File: config.mk
export PLATFORM = asap7
export DESIGN_NAME = video_timing_ctrl
export DESIGN_NICKNAME = d
export VERILOG_FILES = /design/src/rtl/video_timing_pkg.sv /design/src/rtl/timing_axis_counter.sv /design/src/rtl/video_timing_ctrl.sv
export SDC_FILE = /design/constraint.sdc
export NUM_CORES = 1
export LEC_CHECK = 0
export ABC_AREA = 0
export ABC_CLOCK_PERIOD_IN_PS = 390
export BUFFER_PORTS_ARGS = -buffer_cell BUFx4_ASAP7_75t_R
export CORE_MARGIN = 1
export CORE_UTILIZATION = 40
export CORNER = TC
export CTS_CLUSTER_SIZE = 28
export DETAILED_ROUTE_END_ITERATION = 8
export PLACE_DENSITY = 0.69
export SYNTH_ARGS = -nofsm -noshare
export SYNTH_HDL_FRONTEND = slang
export SYNTH_HIERARCHICAL = 1
export SYNTH_MINIMUM_KEEP_SIZE = 0
export SYNTH_SLANG_ARGS = --single-unit
File: constraint.sdc
# times in ps, capacitances in fF
create_clock -name clk -period 390 [get_ports clk]
set_clock_uncertainty 5 [all_clocks]
set_input_delay 78 -clock clk [delete_from_list [all_inputs] [get_ports clk]]
set_output_delay 78 -clock clk [all_outputs]
set_load 0.5 [all_outputs]
File: src/rtl/video_timing_pkg.sv
// Shared types and raster arithmetic for the video timing controller.
// Axis totals and sync-window bounds are derived from the porch/sync widths.
package video_timing_pkg;

    localparam int CNT_W  = 11;
    localparam int FCNT_W = 16;

    typedef logic [2:0] mode_t;

    typedef enum logic {
        MANUAL = 1'b0,
        AUTO   = 1'b1
    } mode_state_t;

    function automatic int axis_total(input int active, input int fp, input int sync, input int bp);
        return active + fp + sync + bp;
    endfunction

    // Sync is asserted for sync_start <= cnt < sync_stop.
    function automatic int sync_start(input int active, input int fp);
        return active + fp;
    endfunction

    function automatic int sync_stop(input int active, input int fp, input int sync);
        return active + fp + sync;
    endfunction

endpackage

File: src/rtl/timing_axis_counter.sv
// Wrapping raster axis counter; 'wrap' flags the increment that returns to zero.
module timing_axis_counter
    import video_timing_pkg::*;
#(
    parameter int TOTAL = 800
) (
    input  logic             clk,
    input  logic             rst,
    input  logic             inc,
    output logic [CNT_W-1:0] cnt,
    output logic             wrap
);

    localparam logic [CNT_W-1:0] LAST = CNT_W'(TOTAL - 1);

    assign wrap = inc && (cnt == LAST);

    always_ff @(posedge clk) begin
        if (rst) begin
            cnt <= '0;
        end else if (wrap) begin
            cnt <= '0;
        end else if (inc) begin
            cnt <= cnt + CNT_W'(1);
        end
    end

endmodule

File: src/rtl/video_timing_ctrl.sv
// Raster timing generator plus per-frame pattern-mode sequencer.
// Mode changes (manual, auto-advance or software request) take effect only at pixel (0,0).
module video_timing_ctrl
    import video_timing_pkg::*;
#(
    parameter int   H_ACTIVE        = 640,
    parameter int   H_FP            = 16,
    parameter int   H_SYNC          = 96,
    parameter int   H_BP            = 48,
    parameter int   V_ACTIVE        = 480,
    parameter int   V_FP            = 10,
    parameter int   V_SYNC          = 2,
    parameter int   V_BP            = 33,
    parameter logic HSYNC_POL       = 1'b0,
    parameter logic VSYNC_POL       = 1'b0,
    parameter int   FRAMES_PER_MODE = 60,
    parameter int   NUM_MODES       = 8
) (
    input  logic        clk,
    input  logic        rst,
    input  logic        en,
    input  logic        cfg_valid,
    input  logic [2:0]  cfg_mode,
    input  logic        cfg_auto,
    output logic        cfg_ready,
    output logic [10:0] col_addr,
    output logic [10:0] row_addr,
    output logic        ready,
    output logic        hsync,
    output logic        vsync,
    output logic [2:0]  mode,
    output logic        frame_start
);

    localparam int H_TOTAL = axis_total(H_ACTIVE, H_FP, H_SYNC, H_BP);
    localparam int V_TOTAL = axis_total(V_ACTIVE, V_FP, V_SYNC, V_BP);

    localparam logic [CNT_W-1:0] H_ACT_END = CNT_W'(H_ACTIVE);
    localparam logic [CNT_W-1:0] V_ACT_END = CNT_W'(V_ACTIVE);
    localparam logic [CNT_W-1:0] HS_START  = CNT_W'(sync_start(H_ACTIVE, H_FP));
    localparam logic [CNT_W-1:0] HS_STOP   = CNT_W'(sync_stop(H_ACTIVE, H_FP, H_SYNC));
    localparam logic [CNT_W-1:0] VS_START  = CNT_W'(sync_start(V_ACTIVE, V_FP));
    localparam logic [CNT_W-1:0] VS_STOP   = CNT_W'(sync_stop(V_ACTIVE, V_FP, V_SYNC));

    localparam logic [FCNT_W-1:0] FRAME_LAST = FCNT_W'(FRAMES_PER_MODE - 1);
    localparam mode_t             MODE_LAST  = mode_t'(NUM_MODES - 1);
    localparam logic [3:0]        MODE_LIMIT = 4'(NUM_MODES);

    logic [CNT_W-1:0] h_cnt;
    logic [CNT_W-1:0] v_cnt;
    logic             h_wrap;
    logic             v_wrap;
    logic             at_origin;
    logic             frame_boundary;

    mode_state_t       state, state_nxt;
    mode_t             mode_nxt;
    logic [FCNT_W-1:0] frame_cnt, frame_cnt_nxt;
    logic              pend, pend_nxt;
    mode_t             pend_mode, pend_mode_nxt;
    logic              pend_auto, pend_auto_nxt;

    timing_axis_counter #(.TOTAL(H_TOTAL)) u_h_counter (
        .clk  (clk),
        .rst  (rst),
        .inc  (en),
        .cnt  (h_cnt),
        .wrap (h_wrap)
    );

    timing_axis_counter #(.TOTAL(V_TOTAL)) u_v_counter (
        .clk  (clk),
        .rst  (rst),
        .inc  (en && h_wrap),
        .cnt  (v_cnt),
        .wrap (v_wrap)
    );

    // at_origin tracks counters sitting at (0,0) without a second wide compare.
    assign frame_boundary = en && at_origin;

    always_ff @(posedge clk) begin
        if (rst) begin
            col_addr    <= '0;
            row_addr    <= '0;
            ready       <= 1'b0;
            hsync       <= ~HSYNC_POL;
            vsync       <= ~VSYNC_POL;
            frame_start <= 1'b0;
            at_origin   <= 1'b1;
        end else begin
            frame_start <= frame_boundary;
            if (en) begin
                col_addr  <= h_cnt;
                row_addr  <= v_cnt;
                ready     <= (h_cnt < H_ACT_END) && (v_cnt < V_ACT_END);
                hsync     <= ((h_cnt >= HS_START) && (h_cnt < HS_STOP)) ? HSYNC_POL : ~HSYNC_POL;
                vsync     <= ((v_cnt >= VS_START) && (v_cnt < VS_STOP)) ? VSYNC_POL : ~VSYNC_POL;
                at_origin <= v_wrap;
            end
        end
    end

    always_ff @(posedge clk) begin
        if (rst) begin
            state     <= MANUAL;
            mode      <= '0;
            frame_cnt <= '0;
            pend      <= 1'b0;
            pend_mode <= '0;
            pend_auto <= 1'b0;
        end else begin
            state     <= state_nxt;
            mode      <= mode_nxt;
            frame_cnt <= frame_cnt_nxt;
            pend      <= pend_nxt;
            pend_mode <= pend_mode_nxt;
            pend_auto <= pend_auto_nxt;
        end
    end

    // A request accepted on a boundary cycle sees pend=0 there, so it waits for the next frame.
    always_comb begin
        state_nxt     = state;
        mode_nxt      = mode;
        frame_cnt_nxt = frame_cnt;
        pend_nxt      = pend;
        pend_mode_nxt = pend_mode;
        pend_auto_nxt = pend_auto;
        if (cfg_valid && !pend) begin
            pend_nxt      = 1'b1;
            pend_mode_nxt = ({1'b0, cfg_mode} >= MODE_LIMIT) ? mode_t'(0) : cfg_mode;
            pend_auto_nxt = cfg_auto;
        end
        if (frame_boundary) begin
            if (pend) begin
                mode_nxt      = pend_mode;
                state_nxt     = pend_auto ? AUTO : MANUAL;
                frame_cnt_nxt = '0;
                pend_nxt      = 1'b0;
            end else if ((state == AUTO) && (frame_cnt == FRAME_LAST)) begin
                mode_nxt      = (mode == MODE_LAST) ? mode_t'(0) : mode + mode_t'(1);
                frame_cnt_nxt = '0;
            end else if (frame_cnt != FRAME_LAST) begin
                frame_cnt_nxt = frame_cnt + FCNT_W'(1);
            end
        end
    end

    always_comb begin
        cfg_ready = ~pend;
    end

endmodule

File: asap7_excerpts/config.mk
# From asap7/config.mk (excerpt)
# A value set with ?= is a default, which the design's own settings replace.
export DONT_USE_CELLS          = *x1p*_ASAP7* *xp*_ASAP7*
export DONT_USE_CELLS          += SDF* ICG*
export MIN_ROUTING_LAYER       ?= M2
export MIN_CLK_ROUTING_LAYER   ?= M4
export MAX_ROUTING_LAYER       ?= M7
File: asap7_excerpts/tech.lef
# From asap7/lef/asap7_tech_1x_201209.lef (excerpt)
LAYER M1
  TYPE ROUTING ;
  DIRECTION VERTICAL ;
  PITCH 0.036 ;
  WIDTH 0.018 ;
END M1
LAYER M2
  TYPE ROUTING ;
  DIRECTION HORIZONTAL ;
  WIDTH 0.018 ;
  PITCH 0.045 0.036 ;
END M2
LAYER M3
  TYPE ROUTING ;
  DIRECTION VERTICAL ;
  PITCH 0.036 ;
  WIDTH 0.018 ;
END M3
LAYER M4
  TYPE ROUTING ;
  DIRECTION HORIZONTAL ;
  PITCH 0.048 ;
  WIDTH 0.024 ;
END M4
LAYER M5
  TYPE ROUTING ;
  DIRECTION VERTICAL ;
  PITCH 0.048 ;
  WIDTH 0.024 ;
END M5
LAYER M6
  TYPE ROUTING ;
  DIRECTION HORIZONTAL ;
  PITCH 0.064 ;
  WIDTH 0.032 ;
END M6
LAYER M7
  TYPE ROUTING ;
  DIRECTION VERTICAL ;
  PITCH 0.064 ;
  WIDTH 0.032 ;
  TYPE ROUTING ;
  DIRECTION VERTICAL ;
END M7
# From asap7/lef/asap7sc7p5t_28_R_1x_220121a.lef (excerpt)
SITE asap7sc7p5t
  CLASS CORE ;
  SIZE 0.054 BY 0.270 ;
END asap7sc7p5t
File: asap7_excerpts/setRC.tcl
# From asap7/setRC.tcl (excerpt)
# Resistance in kohm and capacitance in fF, per um of wire. Final timing uses extracted values instead.
set_layer_rc -layer M2 -resistance 4.62311E-02 -capacitance 1.84542E-01
set_layer_rc -layer M3 -resistance 3.63251E-02 -capacitance 1.53955E-01
set_layer_rc -layer M4 -resistance 2.03083E-02 -capacitance 1.89434E-01
set_layer_rc -layer M5 -resistance 1.93005E-02 -capacitance 1.71593E-01
set_layer_rc -layer M6 -resistance 1.18619E-02 -capacitance 1.76146E-01
set_layer_rc -layer M7 -resistance 1.25311E-02 -capacitance 1.47030E-01
set_wire_rc -signal -resistance 3.23151E-02 -capacitance 1.73323E-01
set_wire_rc -clock -resistance 5.13971E-02 -capacitance 1.44549E-01
File: asap7_excerpts/cells.lib
/* An excerpt, not the whole library; the values are those that the flow read. It holds, for a
   selection of cell families, the type with the most instances after synthesis. It also covers part
   of the worst setup path after synthesis. Delay tables are given for some arcs of that path, cut
   to the rows and columns near its slews and loads. Of an arc's conditions, only those that set its
   delay on the path are kept. All files have the units and conditions of the first. Other cells,
   attributes and tables are omitted. */
/* asap7/lib/NLDM/asap7sc7p5t_INVBUF_RVT_TT_nldm_220122.lib.gz */
library (asap7sc7p5t_INVBUF_RVT_TT_nldm_211120) {
  delay_model : table_lookup;
  capacitive_load_unit (1,ff);
  leakage_power_unit : "1pW";
  time_unit : "1ps";
  voltage_unit : "1V";
  nom_temperature : 25;
  nom_voltage : 0.7;
  operating_conditions (PVT_0P7V_25C) {
    process : 1;
    temperature : 25;
    voltage : 0.7;
  }
  lu_table_template (delay_template_7x7_x1) {
    variable_1 : input_net_transition;
    variable_2 : total_output_net_capacitance;
  }
  cell (BUFx6f_ASAP7_75t_R) {
    area : 0.1458;
    pin (Y) {
      direction : output;
      function : "A";
      timing () {
        related_pin : "A";
        timing_sense : positive_unate;
        timing_type : combinational;
        cell_fall (delay_template_7x7_x1) {
          index_1 ("10, 20");
          index_2 ("2.88, 5.76");
          values ( \
            "17.6858, 19.9362", \
            "21.2604, 23.4789" \
          );
        }
      }
    }
    pin (A) {
      direction : input;
      capacitance : 1.20287;
    }
  }
  cell (INVx1_ASAP7_75t_R) {
    area : 0.04374;
    leakage_power () {
      value : 51.1588;
    }
    pin (Y) {
      direction : output;
      function : "!A";
      timing () {
        related_pin : "A";
        timing_sense : negative_unate;
        timing_type : combinational;
        cell_rise (delay_template_7x7_x1) {
          index_1 ("10, 20, 40");
          index_2 ("0.72, 1.44, 2.88");
          values ( \
            "8.69936, 11.6159, 17.3129", \
            "11.5932, 15.2686, 21.1646", \
            "15.6899, 20.6986, 28.2361" \
          );
        }
      }
    }
    pin (A) {
      direction : input;
      capacitance : 0.619928;
    }
  }
}
/* asap7/lib/NLDM/asap7sc7p5t_OA_RVT_TT_nldm_211120.lib.gz */
library (asap7sc7p5t_OA_RVT_TT_nldm_211120) {
  lu_table_template (delay_template_7x7_x1) {
    variable_1 : input_net_transition;
    variable_2 : total_output_net_capacitance;
  }
  cell (OA211x2_ASAP7_75t_R) {
    area : 0.11664;
    leakage_power () {
      value : 158.446;
    }
    pin (Y) {
      direction : output;
      function : "(A1 * B * C) + (A2 * B * C)";
      timing () {
        related_pin : "C";
        timing_sense : positive_unate;
        timing_type : combinational;
        when : "(A1 * A2 * B)";
        cell_fall (delay_template_7x7_x1) {
          index_1 ("5, 10, 20");
          index_2 ("1.44, 2.88");
          values ( \
            "37.0058, 41.0607", \
            "38.6479, 42.7264", \
            "42.104, 46.1781" \
          );
        }
      }
    }
    pin (A1) {
      direction : input;
      capacitance : 0.488092;
    }
    pin (A2) {
      direction : input;
      capacitance : 0.516908;
    }
    pin (B) {
      direction : input;
      capacitance : 0.393812;
    }
    pin (C) {
      direction : input;
      capacitance : 0.404454;
    }
  }
}
/* asap7/lib/NLDM/asap7sc7p5t_SEQ_RVT_TT_nldm_220123.lib */
library (asap7sc7p5t_SEQ_RVT_TT_nldm_220123) {
  lu_table_template (delay_template_7x7) {
    variable_1 : input_net_transition;
    variable_2 : total_output_net_capacitance;
  }
  cell (DFFHQNx1_ASAP7_75t_R) {
    area : 0.2916;
    leakage_power () {
      value : 229.737;
    }
    pin (QN) {
      direction : output;
      function : "IQN";
      timing () {
        related_pin : "CLK";
        timing_sense : non_unate;
        timing_type : rising_edge;
        cell_fall (delay_template_7x7) {
          index_1 ("5, 10, 20");
          index_2 ("2.88, 5.76");
          values ( \
            "58.9449, 71.3712", \
            "60.6831, 73.1098", \
            "63.9543, 76.3841" \
          );
        }
      }
    }
    pin (CLK) {
      direction : input;
      capacitance : 0.474736;
    }
    pin (D) {
      direction : input;
      capacitance : 0.558822;
    }
    ff (IQN,IQNN) {
      clocked_on : "CLK";
      next_state : "!D";
    }
  }
}
/* asap7/lib/NLDM/asap7sc7p5t_SIMPLE_RVT_TT_nldm_211120.lib.gz */
library (asap7sc7p5t_SIMPLE_RVT_TT_nldm_211120) {
  lu_table_template (delay_template_7x7_x1) {
    variable_1 : input_net_transition;
    variable_2 : total_output_net_capacitance;
  }
  cell (AND5x2_ASAP7_75t_R) {
    area : 0.2916;
    pin (Y) {
      direction : output;
      function : "(A * B * C * D * E)";
      timing () {
        related_pin : "E";
        timing_sense : positive_unate;
        timing_type : combinational;
        cell_rise (delay_template_7x7_x1) {
          index_1 ("5, 10, 20, 40");
          index_2 ("5.76, 11.52");
          values ( \
            "49.6507, 62.7399", \
            "50.8171, 63.9418", \
            "52.7088, 65.8344", \
            "55.7327, 68.8504" \
          );
        }
      }
    }
    pin (A) {
      direction : input;
      capacitance : 0.997415;
    }
    pin (B) {
      direction : input;
      capacitance : 0.948971;
    }
    pin (C) {
      direction : input;
      capacitance : 0.977818;
    }
    pin (D) {
      direction : input;
      capacitance : 0.947618;
    }
    pin (E) {
      direction : input;
      capacitance : 0.934934;
    }
  }
  cell (NAND2x1_ASAP7_75t_R) {
    area : 0.08748;
    leakage_power () {
      value : 91.2355;
    }
    pin (Y) {
      direction : output;
      function : "(!A) + (!B)";
    }
    pin (A) {
      direction : input;
      capacitance : 0.990183;
    }
    pin (B) {
      direction : input;
      capacitance : 0.990331;
    }
  }
  cell (NOR2x2_ASAP7_75t_R) {
    area : 0.1458;
    pin (Y) {
      direction : output;
      function : "(!A * !B)";
      timing () {
        related_pin : "B";
        timing_sense : negative_unate;
        timing_type : combinational;
        cell_fall (delay_template_7x7_x1) {
          index_1 ("10, 20, 40");
          index_2 ("1.44, 2.88, 5.76");
          values ( \
            "9.17407, 11.6296, 16.5004", \
            "11.8038, 14.945, 20.0166", \
            "15.4181, 19.7415, 26.3428" \
          );
        }
      }
    }
    pin (A) {
      direction : input;
      capacitance : 1.93079;
    }
    pin (B) {
      direction : input;
      capacitance : 2.05083;
    }
  }
  cell (OR3x1_ASAP7_75t_R) {
    area : 0.08748;
    leakage_power () {
      value : 98.7865;
    }
    pin (Y) {
      direction : output;
      function : "(A) + (B) + (C)";
    }
    pin (A) {
      direction : input;
      capacitance : 0.591509;
    }
    pin (B) {
      direction : input;
      capacitance : 0.553062;
    }
    pin (C) {
      direction : input;
      capacitance : 0.553348;
    }
  }
  cell (OR5x1_ASAP7_75t_R) {
    area : 0.11664;
    pin (Y) {
      direction : output;
      function : "(A) + (B) + (C) + (D) + (E)";
      timing () {
        related_pin : "E";
        timing_sense : positive_unate;
        timing_type : combinational;
        cell_fall (delay_template_7x7_x1) {
          index_1 ("5, 10");
          index_2 ("1.44, 2.88");
          values ( \
            "49.9858, 57.2298", \
            "51.051, 58.3369" \
          );
        }
      }
    }
    pin (A) {
      direction : input;
      capacitance : 0.516661;
    }
    pin (B) {
      direction : input;
      capacitance : 0.469667;
    }
    pin (C) {
      direction : input;
      capacitance : 0.468006;
    }
    pin (D) {
      direction : input;
      capacitance : 0.468636;
    }
    pin (E) {
      direction : input;
      capacitance : 0.505944;
    }
  }
}
### Word-level counts from Yosys, hierarchy flattened

Index checks and enable logic that the tools add are counted.

* register bits after elaboration: 74
* output and inout bits: 30

* magnitude comparators: 6
* bitwise logic cells: 1
* reduce and logical (&&, ||, !) cells: 17
* equality and inequality tests: 5
* add/sub/neg operators: 4
* multiplexer cells: 12

Operators with widths (count)
* $mux 16: 3
* $add 11x1->11 const B: 2
* $eq 11x10->1 const B: 2
* $lt 11x10->1 const B: 2
* $lt 11x9->1 const B: 2
* $add 16x1->16 const B: 1
* $eq 16x6->1 const B: 1
* $ne 16x6->1 const B: 1
* $ge 11x10->1 const B: 1
* $ge 11x9->1 const B: 1
* $logic_and 1x1->1: 9
* $mux 3: 3
* $mux 1: 6
* $reduce_and 2->1: 3
* $reduce_or 2->1: 2
* $add 3x1->3 const B: 1
* $eq 3x3->1 const B: 1
* $reduce_bool 3->1: 1
* $reduce_bool 2->1: 1
* $logic_not 1->1: 1
* $not 1->1: 1

### Logic depth before layout (Yosys ltp)

* word-level depth: 5
* gate-level depth with buffers: 10
* mapped depth without buffers: 9

### By module

Netlist, hierarchy kept.

By module, submodules not included
* video_timing_ctrl: seq. area each 15.163 µm², instances 1, area an instance 37.369 µm², cells each 303
* timing_axis_counter at u_v_counter: seq. area each 3.208 µm², instances 1, area an instance 8.063 µm², cells each 61
* timing_axis_counter at u_h_counter: seq. area each 3.208 µm², instances 1, area an instance 7.829 µm², cells each 64

### Worst setup path before layout

OpenSTA, ideal clock, no wires.

* kind: flip-flop to flip-flop
* start point: register u_h_counter.cnt[4]
* end point: register u_v_counter.cnt[9]
* required time: 378.2 ps
* path buffers: 1
* stages on the path, launching flop included: 11
* data arrival time: 360.4 ps
* setup time: 6.8 ps
* setup slack: 17.8 ps
* path through: DFFHQNx1 OR2x2 OR5x1 INVx1 AND4x1 AND2x2 AND4x1 AND5x2 NOR2x2 BUFx6f OA211x2

* longest elaborated chain between the ends: 5

Ends and longest elaborated chain
* from (decl): line timing_axis_counter.sv:10 `output logic [CNT_W-1:0] cnt,`
* from (signal assigned): line timing_axis_counter.sv:24 `cnt <= cnt + CNT_W'(1);`
* $eq 11x10->1: line timing_axis_counter.sv:16 `assign wrap = inc && (cnt == LAST);`
* $logic_and 1x1->1: line timing_axis_counter.sv:16
* net h_wrap: line video_timing_ctrl.sv:51 `logic h_wrap;`
* $logic_and 1x1->1: line video_timing_ctrl.sv:74 `.inc (en && h_wrap),`
* $logic_and 1x1->1: line timing_axis_counter.sv:16
* net v_wrap: line video_timing_ctrl.sv:52 `logic v_wrap;`
* $reduce_or 2->1 (no source line)
* to (signal assigned): line timing_axis_counter.sv:24
* to (decl): line timing_axis_counter.sv:10

The timed path passes the listed nets, and every way through them passes these cells.
A chain may end at the register's enable or synchronous reset.

### Worst setup path in the final report

* start point: register u_h_counter.cnt[4]
* end point: register u_v_counter.cnt[9]

* longest elaborated chain between the ends: 5

Ends and longest elaborated chain (line)
* $eq 11x10->1 *: timing_axis_counter.sv:16
* $logic_and 1x1->1 *: timing_axis_counter.sv:16
* net h_wrap: video_timing_ctrl.sv:51
* $logic_and 1x1->1 *: video_timing_ctrl.sv:74
* $logic_and 1x1->1: timing_axis_counter.sv:16
* $reduce_or 2->1 (no source line)

The timed path passes the listed nets; every way through them passes the cells marked *.

### The excerpt's cells in the synthesized netlist

Cells by type
* INVx1: count 77, total area 3.368 µm²
* DFFHQNx1: count 74, total area 21.578 µm²
* NAND2x1: count 35, total area 3.062 µm²
* OA211x2: count 32, total area 3.732 µm²
* OR3x1: count 26, total area 2.274 µm²
* OR5x1: count 11, total area 1.283 µm²
* AND5x2: count 1, total area 0.292 µm²
* BUFx6f: count 1, total area 0.146 µm²
* NOR2x2: count 1, total area 0.146 µm²
* other types (27): count 170, total area 17.379 µm²
* total: count 428, total area 53.261 µm²

### Worst setup path after synthesis, arc by arc

OpenSTA, ideal clock, no wires.

* kind: flip-flop to flip-flop
* clock arrival at the launching flip-flop: 0.0 ps

Arc by arc
* DFFHQNx1: timing arc CLK -> QN, edge in and out rise -> fall, input slew 0.0 ps, fanout 5, output load 3.50 fF, arc delay 59.9 ps
* OR2x2: timing arc B -> Y, edge in and out fall -> fall, input slew 38.9 ps, fanout 1, output load 0.51 fF, arc delay 30.7 ps
* OR5x1: timing arc E -> Y, edge in and out fall -> fall, input slew 9.0 ps, fanout 4, output load 2.72 fF, arc delay 57.3 ps
* INVx1: timing arc A -> Y, edge in and out fall -> rise, input slew 30.6 ps, fanout 1, output load 0.55 fF, arc delay 12.7 ps
* AND4x1: timing arc C -> Y, edge in and out rise -> rise, input slew 13.8 ps, fanout 1, output load 0.53 fF, arc delay 29.7 ps
* AND2x2: timing arc B -> Y, edge in and out rise -> rise, input slew 13.4 ps, fanout 4, output load 2.72 fF, arc delay 25.3 ps
* AND4x1: timing arc A -> Y, edge in and out rise -> rise, input slew 17.5 ps, fanout 1, output load 0.93 fF, arc delay 30.8 ps
* AND5x2: timing arc E -> Y, edge in and out rise -> rise, input slew 17.0 ps, fanout 2, output load 2.57 fF, arc delay 44.9 ps
* NOR2x2: timing arc B -> Y, edge in and out rise -> fall, input slew 22.0 ps, fanout 2, output load 1.60 fF, arc delay 12.5 ps
* BUFx6f: timing arc A -> Y, edge in and out fall -> fall, input slew 12.2 ps, fanout 10, output load 5.23 fF, arc delay 20.3 ps
* OA211x2: timing arc C -> Y, edge in and out fall -> fall, input slew 10.7 ps, fanout 1, output load 0.56 fF, arc delay 36.4 ps

* data arrival time: 360.4 ps
* required time: 378.2 ps
* setup slack: 17.8 ps

==> metrics.md <==
| Metric | Value |
|---|---|
| Clock transition at path regs | `23 ps` |
| DRC viols | `0` |
| Post-CTS Setup Inserts | `0` |
| Leakage | `56.0 nW` |
| Final Non-Filler Cells | `557` |
| Post-Synthesis Cells | `428` |
| Inst Count DP | `542` |
| Crit Path Class | `register to register` |
| GRT Util Overall | `6.73%` |
| Initial drt markers | `61` |
| Crit path max-delay family | `simple AND/OR/NAND/NOR gates` |
| Slowest CP cell | `OR4x1` |
| IO Count | `38` |
| CP Buf/Inv Count | `2` |
| Fin Setup TNS | `0 ps` |
| Post-Syn Nets | `436` |
| Startpoint types | `register` |
| Worst slack, placed | `3.87 ps` |
| Synth Register Bits | `74` |
| CTS Hold Bufs | `0` |
| Maximum VDD drop | `1950 uV` |
| Synth top area share | `40.5%` |
| CP max stage delay | `70 ps` |
| Die ar. | `183 sq um` |
| Worst rel slew slack | `63.0%` |
| CTS Sinks | `74` |
| Die W | `13.5 microns` |
| Fraction of layout instances using a drive strength above 1 | `31.3%` |
| CP Capture Type | `register` |
| CTS Root Buffer Type | `BUFx4` |
| Clk Latency, worst-skew pair | `64 ps` |
| Grt ovf | `0` |
| Worst path cell trace | `OR2x2, OR5x1, INVx1, AND4x1, AND2x2, INVx1, OR4x1, OAI21x1, OA211x2` |
| Die height | `13.5 microns` |
| Core box area | `130 sq um` |
| M4 Track Usage GR | `2.50%` |
| Synthesis-to-layout area growth | `13.9%` |
| Number of vias per cell | `6.76` |
| Sequential area share after synthesis | `40.5%` |
| GR Util M2 | `14.8%` |
| Ys async rst share | `0%` |
| Post-CTS resize count | `0` |
| Period utilization | `91.9%` |
| Largest net degree at the start of global routing | `27` |
| Crit Path Max Fanout | `10` |
| Starting density of the core | `40.8%` |
| First-pass GRT wire length | `1590 microns` |
| CTS HTree Levels | `3` |
| Largest cells by area after synthesis | `DFFHQNx1, OA211x2, INVx1` |
| Most frequent cells in the layout | `INVx1, DFFHQNx1, BUFx4, NAND2x1, OA211x2` |
| Netlist Area Pre-Place | `53.3 sq um` |
| Global routing M3 resource utilization | `13.2%` |
| Outcome | `complete, no violations` |
| Busiest grt layer | `M2` |
| Fin util | `46.5%` |
| Cell mode on critical path | `INVx1` |
| Cell Rows | `42` |
| Final hold violations | `0` |
| Worst Path Arrival | `405 ps` |
| Ys Warns | `34` |
| Antenna Nets Post-Route | `0` |
| Pwr dens | `7190 nW/um^2` |
| Final WL | `947 microns` |
| Vias in the first global route | `3572` |
| Final-stage net count | `477` |
| Worst Tran Pin Value | `118 ps` |
| CTS tree | `built` |
| Final setup fails | `0` |
| Final setup margin | `31.5 ps` |
| GP Congestion | `0.505` |
| Drt first pass iters | `3` |
| MaxCap Viol Count | `0` |
| Worst path required time | `436 ps` |
| Unrepaired setup endpoints after global routing | `false` |
| Drt wl/cell | `1.70 microns` |
| Via count | `3764` |
| Max-slew violations | `0` |
| Max Root-Sink Buffers | `2` |
| Synth cell types | `36` |
| Main flop type after synthesis | `DFFHQNx1` |
| Min-delay worst type | `input port to register` |
| PortBufs | `37` |
| Total CTS buffers | `9` |
| Mean Syn Cell Area | `0.124 sq um` |
| Synth area leader | `DFFHQNx1` |
| Commonest non-fill, non-tap cell in the layout | `INVx1` |
| Hpwl dp | `680 microns` |
| Fin crit period | `358 ps` |
| Ant. Diodes | `0` |
| Fillers | `680` |
| Fmax | `2790 MHz` |
synthesized netlist by cell type (all sizes together) (13+ instances only):
cell type / count
OAI21: 21
AO21: 15
AND2: 13
NAND2: 36
OR3: 26
BUF: 20
INV: 79
DFFHQN: 74
OA21: 14
AND3: 23
OA211: 32
report_power, final:
part | internal (mW) | switching (mW)
registers | 0.231 | 0.00549
logic | 0.0247 | 0.0236
clock network | 0.0735 | 0.0776
total | 0.329 | 0.107
path summary, 6_finish.rpt:
kind,start,end,slack (ps),cells past startpoint
setup / recovery,u_h_counter/cnt[4]$_SDFFE_PP0P_,u_v_counter/cnt[9]$_SDFFE_PP0P_,32,9
hold reg to reg,state$_SDFFE_PP0P_,state$_SDFFE_PP0P_,60,1
hold / removal,cfg_mode[0],pend_mode[0]$_SDFFE_PP0P_,46,2
setup reg to reg,u_h_counter/cnt[4]$_SDFFE_PP0P_,u_v_counter/cnt[9]$_SDFFE_PP0P_,32,9
per-layer routing:
layer	share of wire, %	up-vias	routed length, microns
M7	0	-	0
M6	0	0	0
M5	3.4	0	32
M4	6.7	36	63
M3	50	152	470
M2	40	2029	380
M1	-	1547	-
sequential cells by signal (all words and copies together), names as in the netlist, 3 cells and up:
name and cells:
frame_cnt 16, col_addr 11, row_addr 11, u_h_counter/cnt 11
u_v_counter/cnt 11, mode 3, pend_mode 3
logic make-up after synthesis:
kind of cell	synth area share (%)
simple gates	28.1
xor+xnor	2.14
buf+inv	9.58
compound gates	19.7
flops	40.5
cell type report:
type                       count  area [sq um]  share of cell area (%)
multi-input combinational    255          26.6                    43.8
sequential                    74          21.6                    35.6
timing repair buffer          50          4.91                    8.10
inverter                      79          3.50                    5.77
tap                           84          2.45                    4.04
clock buffer                  14          1.59                    2.62
clock inverter                 1        0.0729                   0.120
through the flow:
step | power [mW] | cell area, sq um | hold slack, ps
after floorplan | 0.281 | 53.3 | 54.5
after global placement | 0.294 | 59.0 | 58.3
after detailed placement | 0.295 | 59.0 | 59.2
after CTS | 0.438 | 60.7 | 45.6
after global routing | 0.448 | 60.7 | 42.2
final | 0.436 | 60.7 | 46.1
Note: power is estimated with default switching activity, not from simulation.
